==> src/rtl/reg_file.sv <==
// Integer register file: two combinational read ports with optional write bypass,
// one synchronous write port, one committed-state debug port, x0 hardwired to zero.
module reg_file #(
    parameter int XLEN   = 32,
    parameter int NREGS  = 32,
    parameter bit BYPASS = 1'b1
) (
    input  logic            clk,
    input  logic            rst_n,
    input  logic [4:0]      rs1_addr,
    input  logic [4:0]      rs2_addr,
    output logic [XLEN-1:0] rs1_data,
    output logic [XLEN-1:0] rs2_data,
    input  logic            we,
    input  logic [4:0]      rd_addr,
    input  logic [XLEN-1:0] rd_data,
    input  logic [4:0]      dbg_addr,
    output logic [XLEN-1:0] dbg_data,
    output logic [15:0]     wr_count
);

    localparam int          AW    = $clog2(NREGS);
    localparam int unsigned DEPTH = 2 ** AW;

    logic [XLEN-1:0] regs [DEPTH];
    logic            wr_ok;

    // Address is architecturally live only when nonzero and inside the implemented range.
    function automatic logic in_range(input logic [4:0] a);
        return (a != 5'd0) && (32'(a) < NREGS);
    endfunction

    assign wr_ok = we && in_range(rd_addr);

    always_ff @(posedge clk or negedge rst_n) begin
        if (!rst_n) begin
            for (int unsigned i = 0; i < DEPTH; i++) begin
                regs[i] <= '0;
            end
            wr_count <= '0;
        end else if (wr_ok) begin
            regs[rd_addr[AW-1:0]] <= rd_data;
            if (wr_count != '1) begin
                wr_count <= wr_count + 16'd1;
            end
        end
    end

    // rst_n gating keeps a pending write from bypassing onto the ports while in reset.
    always_comb begin
        rs1_data = '0;
        if (rst_n && in_range(rs1_addr)) begin
            if (BYPASS && wr_ok && (rd_addr == rs1_addr)) begin
                rs1_data = rd_data;
            end else begin
                rs1_data = regs[rs1_addr[AW-1:0]];
            end
        end
    end

    always_comb begin
        rs2_data = '0;
        if (rst_n && in_range(rs2_addr)) begin
            if (BYPASS && wr_ok && (rd_addr == rs2_addr)) begin
                rs2_data = rd_data;
            end else begin
                rs2_data = regs[rs2_addr[AW-1:0]];
            end
        end
    end

    always_comb begin
        dbg_data = '0;
        if (rst_n && in_range(dbg_addr)) begin
            dbg_data = regs[dbg_addr[AW-1:0]];
        end
    end

endmodule
==> config.mk <==
export PLATFORM = asap7
export DESIGN_NAME = reg_file
export DESIGN_NICKNAME = d
export VERILOG_FILES = /design/src/rtl/reg_file.sv
export SDC_FILE = /design/constraint.sdc
export NUM_CORES = 2
export LEC_CHECK = 0
export BUFFER_PORTS_ARGS = -buffer_cell BUFx2_ASAP7_75t_R
export CAP_MARGIN = 5
export CELL_PAD_IN_SITES_DETAIL_PLACEMENT = 0
export CELL_PAD_IN_SITES_GLOBAL_PLACEMENT = 2
export CORE_MARGIN = 1
export CORE_UTILIZATION = 46
export CORNER = WC
export DETAILED_ROUTE_END_ITERATION = 10
export PLACE_DENSITY = 0.94
export SLEW_MARGIN = 0
export SYNTH_ARGS = -nofsm -noshare
export SYNTH_HDL_FRONTEND = slang
export SYNTH_SLANG_ARGS = --single-unit
==> constraint.sdc <==
# times in ps, capacitances in fF
create_clock -name clk -period 1250 [get_ports clk]
set_clock_uncertainty 15 [all_clocks]
set_input_delay 125 -clock clk [delete_from_list [all_inputs] [get_ports clk]]
set_output_delay 125 -clock clk [all_outputs]
set_load 5 [all_outputs]
Word-level counts from Yosys, hierarchy flattened
Index checks and enable logic that the tools add are counted.
{"block": "classes", "n_lt_le_gt_ge": 5, "addsub": 1, "bitwise_logic": 4, "reduce_logical": 12, "n_mux": 17, "n_eq_ne": 3}
{"operator": "$bwmux W1024", "n": 1}
{"operator": "$bmux W32 S5", "n": 3}
{"operator": "$mux W32", "n": 12}
{"operator": "$demux W32 S5", "n": 1}
{"operator": "$ge A6 B6 Y1 const B", "n": 4}
{"operator": "$not A5 Y6", "n": 4}
{"operator": "$reduce_bool A5 Y1", "n": 4}
{"operator": "$add A16 B1 Y16 const B", "n": 1}
{"operator": "$ne A16 B16 Y1 const B", "n": 1}
{"operator": "$eq A5 B5 Y1", "n": 2}
{"operator": "$logic_and A1 B1 Y1", "n": 7}
{"operator": "$lt A6 B1 Y1 const B", "n": 1}
{"operator": "$reduce_and A2 Y1", "n": 1}
{"block": "word_totals", "word_cells": 75, "reg_bits": 1040, "in_bits": 55}

Logic depth before layout (Yosys ltp)
{"block": "logic_depth", "word_depth": 6, "mapped_depth": 11, "mapped_depth_nobuf": 6}

Worst setup path after synthesis
No wires, ideal clock.
{"block": "synth_path", "path_type": "input-to-output", "start": "input port dbg_addr[1]", "end": "output port dbg_data[24]", "t_required_ps": 1110.0, "arrival_time_ps": 501.7, "cell_stages": 9, "slack_ps": 608.3, "n_path_buf": 4, "path_cell_list": "BUFx3 -> BUFx3 -> BUFx2 -> BUFx2 -> OA211x2 -> OR3x1 -> AO21x1 -> AO21x1 -> AND3x1"}
{"block": "synth_between", "elab_chain_len": 5}
{"element": "start: declaration", "line_no": "17", "source": "input logic [4:0] dbg_addr,"}
{"element": "$not A5 Y6 (implied by the code)", "line_no": "75", "source": "dbg_data = regs[dbg_addr[AW-1:0]];"}
{"element": "$bmux W32 S5", "line_no": "75"}
{"element": "$mux W32 (implied by the code) (2 in series)", "line_no": "75"}
{"element": "$mux W32 *", "line_no": "74", "source": "if (rst_n && in_range(dbg_addr)) begin"}
{"element": "end: declaration", "line_no": "18", "source": "output logic [XLEN-1:0] dbg_data,"}
Mark *: on every way between the ends. The rest lies on a longest branch, timed or not. The select of a mux whose other input is x is not followed.

Final worst setup path
{"block": "layout_path", "start": "input port rs1_addr[2]", "end": "output port rs1_data[16]"}
{"block": "layout_between", "elab_chain_len": 6}
{"element": "start: declaration", "line_no": "10", "source": "input logic [4:0] rs1_addr,"}
{"element": "$not A5 Y6 (implied by the code)", "line_no": "56", "source": "rs1_data = regs[rs1_addr[AW-1:0]];"}
{"element": "$bmux W32 S5", "line_no": "56"}
{"element": "$mux W32 (implied by the code) (2 in series)", "line_no": "56"}
{"element": "$mux W32", "line_no": "53", "source": "if (BYPASS && wr_ok && (rd_addr == rs1_addr)) begin"}
{"element": "$mux W32 *", "line_no": "52", "source": "if (rst_n && in_range(rs1_addr)) begin"}
{"element": "end: declaration", "line_no": "12", "source": "output logic [XLEN-1:0] rs1_data,"}
Marks and branches as above.

==> results by group <==
Run status
  – Outcome: complete, but fails checks
  – Violated checks: max-slew violations

Worst setup path
  – Reg2Reg Setup Slack: between 700 and 800 ps
  – Worst r2r path cells: 6
  – Worst r2r src: wr_count[1]
  – Critical Path Source Type: primary input
  – FF-to-FF End: wr_count[14]
  – Worst setup path category: primary input to primary output
  – CP Capture Point: rs1_data[16]
  – Worst Setup SP: rs1_addr[2]
  – Crit end category: primary output
  – Worst-path maximum fanout: 30
  – Crit path DAT: between 800 and 900 ps
  – WP data required: about 1100 ps

Clock network
  – Clock slew at reported path FFs: about 21 ps
  – CTS H-tree depth: 3
  – Clk Latency, worst-skew pair: between 100 and 150 ps
  – Max Root-Sink Buffers: 3
  – TritonCTS Buffers: between 60 and 70
  – CTS tree: built
  – Post_cts resized: 0
  – Post-CTS setup buffers: 0
  – CTS Root Cell: BUFx16f
  – Clock Sinks: 1,008
  – Hold_buf cts: 2

Drt
  – Iteration-0 DRC Markers: around 3,200
  – Initial DRT Pass Iterations: 5
  – DR DRC count: 0
  – M4 wire length: approximately 8200 um
  – M3 WL post-DR: 18,900 um
  – Wl on M2: ~12,000 um
  – Drt wl/cell: 4.12 um
  – WL final: just over 40,000 um
  – Vias: about 96,000
  – Vias per cell: a little under 10
  – ANT nets after route: 0

Min path
  – HP Class: primary input to register

STA
  – Fmax: 962 MHz
  – RSZ-0062 raised after global routing: false
  – Setup TNS Final: 0 ps
  – # setup viols final: 0
  – Actual slew at the worst max-slew pin: 330 ps
  – Final Max Tran Viols: 20
  – Setup ws final: between 200 and 250 ps
  – Final min period: between 1000 and 1500 ps
  – Final Hold Fails: 0
  – Tcrit/Tclk final: 83.1%
  – Slew headroom: -2.99%

GRT
  – Largest net degree at the start of global routing: 90
  – GRT Total Usage: roughly 18%
  – First-pass GRT wire length: between 50,000 and 60,000 um
  – Global route total overflow: 0
  – Via count of the first global-routing pass: between 70,000 and 80,000

Logic synthesis
  – Avg Synthesized Cell Area: around 0.12 um^2
  – Synth top area cells: DFFASRHQNx1, OA211x2, AO21x1, NAND2x1, NOR2x1
  – Post-synthesis compound-gate area fraction: 30.2%
  – Yosys cell types: 43
  – Synth async-reset ratio: 100%
  – Largest family of logic cells by synthesized area: compound AO/OA/AOI/OAI gates
  – Register area share after synthesis: 34.9%
  – XOR/XNOR share of the synthesized area: less than 1%
  – Adder-cell share of the synthesized area: 0%
  – Mapped Cells: roughly 9,000
  – Mapped Area: around 0.0011 mm^2
  – Main synth FF type: DFFASRHQNx1
  – Post-synth top area cell: DFFASRHQNx1
  – Simple-gate share of the synthesized area: 25.1%
  – Post-synth top area share: 34.9%
  – Yosys Warn Count: 1
  – FF+latch count, synth: between 1,000 and 1,500

Floorplanning
  – Initial core utilization: 46.2%
  – Chip Width: around 51 um
  – Core region area: 0.00237 mm^2
  – Die area: about 0.0026 mm^2
  – Die Y: 50.8 um
  – I/O pin cnt: 167
  – Standard-cell rows: 180

Cells and area
  – Design area: roughly 0.0012 mm^2
  – Area Overhead vs Synth: 5.34%
  – Ratio of cells with drive above 1 in the final layout: between 20% and 30%
  – Final net count: 9,583
  – Final core area utilization: 48.7%
  – Ant diodes: 0

Place
  – HPWL after DPL: roughly 25,000 um
  – Post-DP Area: roughly 0.0011 mm^2
  – Post-placement setup slack: around 230 ps
  – Final Wtd Congestion: roughly 0.62
  – PortBufs: approximately 170

Run
  – Max cap viols: 0

Pwr
  – Power Density: roughly 2600 mW/mm^2
  – Post-layout power: approximately 3.0 mW
  – Leak: just over 10,000 nW
  – Worst vdd rail ir drop: 2.01 mV
## how the worst min path moves through the flow
| stage | start | endpoint | slack (ps) | cells past startpoint |
|---|---|---|---|---|
| finish | rd_data[18] | regs[242] | 27 | 2 |
| global route | rd_data[18] | regs[242] | 16 | 2 |
| CTS | rd_data[18] | regs[242] | 4 | 2 |
| detailed placement | wr_count[15] | wr_count[15] | 75 | 1 |
| global placement | wr_count[15] | wr_count[15] | 72 | 1 |
| floorplan | wr_count[15] | wr_count[15] | 68 | 1 |
## routing by layer
layer  up-vias  global-route usage (%)  part of all wire, %
M2       53416                    41.1                   30
M3       10714                    35.3                   46
M1       30956                       -                    -
M4        1124                    9.03                   20
M7           -                  0.0149                0.024
M5          85                    4.50                  4.0
M6           6                   0.111                 0.19
## cell usage in the layout (no fill, tap or decap), types with 23 or more instances in the layout
| cell type | count |
|---|---|
| OR4x1 | 62 |
| OA21x2 | 190 |
| BUFx5 | 61 |
| AND2x2 | 224 |
| OR3x1 | 360 |
| BUFx24 | 64 |
| BUFx6f | 41 |
| TIEHIx1 | 1008 |
| OR2x2 | 25 |
| NOR2x1 | 1125 |
| AND3x1 | 108 |
| BUFx3 | 50 |
| AOI211x1 | 23 |
| BUFx2 | 259 |
| AO21x1 | 1529 |
| DFFASRHQNx1 | 1008 |
| OA33x2 | 37 |
| INVx1 | 708 |
| NAND2x1 | 1171 |
| OA211x2 | 1180 |
| AO221x1 | 75 |
| AO32x1 | 53 |
## worst max-delay path: stages
cell and delay [ps]:
BUFx4 77, INVx4 88, AND2x2 121, BUFx5 118
AO33x2 79, OR4x1 57, OA211x2 54, AO32x1 61
BUFx2 52
## power by group
group	total [mW]	internal [mW]	leakage, nW	switching [mW]
logic	1.02	0.542	6820	0.472
clock network	0.794	0.497	801	0.297
registers	1.18	0.940	2600	0.239
total	3.00	1.98	10200	1.01
## cell usage after synthesis (23+ instances only)
cell,n
DFFASRHQNx1,1008
OA33x2,37
AND3x1,108
OR4x1,62
OR3x1,360
AO221x1,75
AO21x1,1529
BUFx3,141
BUFx2,787
NOR2x1,1125
OA211x2,1180
AOI211x1,23
AO32x1,53
OR2x2,25
NAND2x1,1171
AND2x2,224
OA21x2,190
INVx1,719
## registers in the layout, indices dropped and copies added, names as in the netlist
name and count:
regs 992, wr_count 16
## cell families (layout without fill, tap and decap cells)
family,count (synthesis),after routing
AOI/OAI and AO/OA,3172,3172
xor gates and xnor gates,19,19
buffers and inverters,1674,1253
DFF,1008,1008
other,1,1008
and+or+nand+nor,3117,3117
## final cells by class
| cell class | instances | area (um^2) |
|---|---|---|
| tie cells | 1008 | 44.1 |
| repair buffers | 413 | 37.3 |
| multi-input cells | 6308 | 608 |
| clock buffers | 99 | 35.0 |
| clock inverters | 18 | 1.59 |
| well taps | 451 | 13.2 |
| fillers | 12342 | 1210 |
| inverters | 723 | 32.1 |
| flip-flops and latches | 1008 | 382 |
## through the flow
stage	std cells	hold slack, ps
3_3_place_gp	9909	72.1
6_report	10028	27.4
4_1_cts	10028	3.80
5_1_grt	10028	15.9
2_1_floorplan	9998	67.5
3_5_place_dp	9909	74.6
No activity file was read; power rests on OpenSTA's default activity.
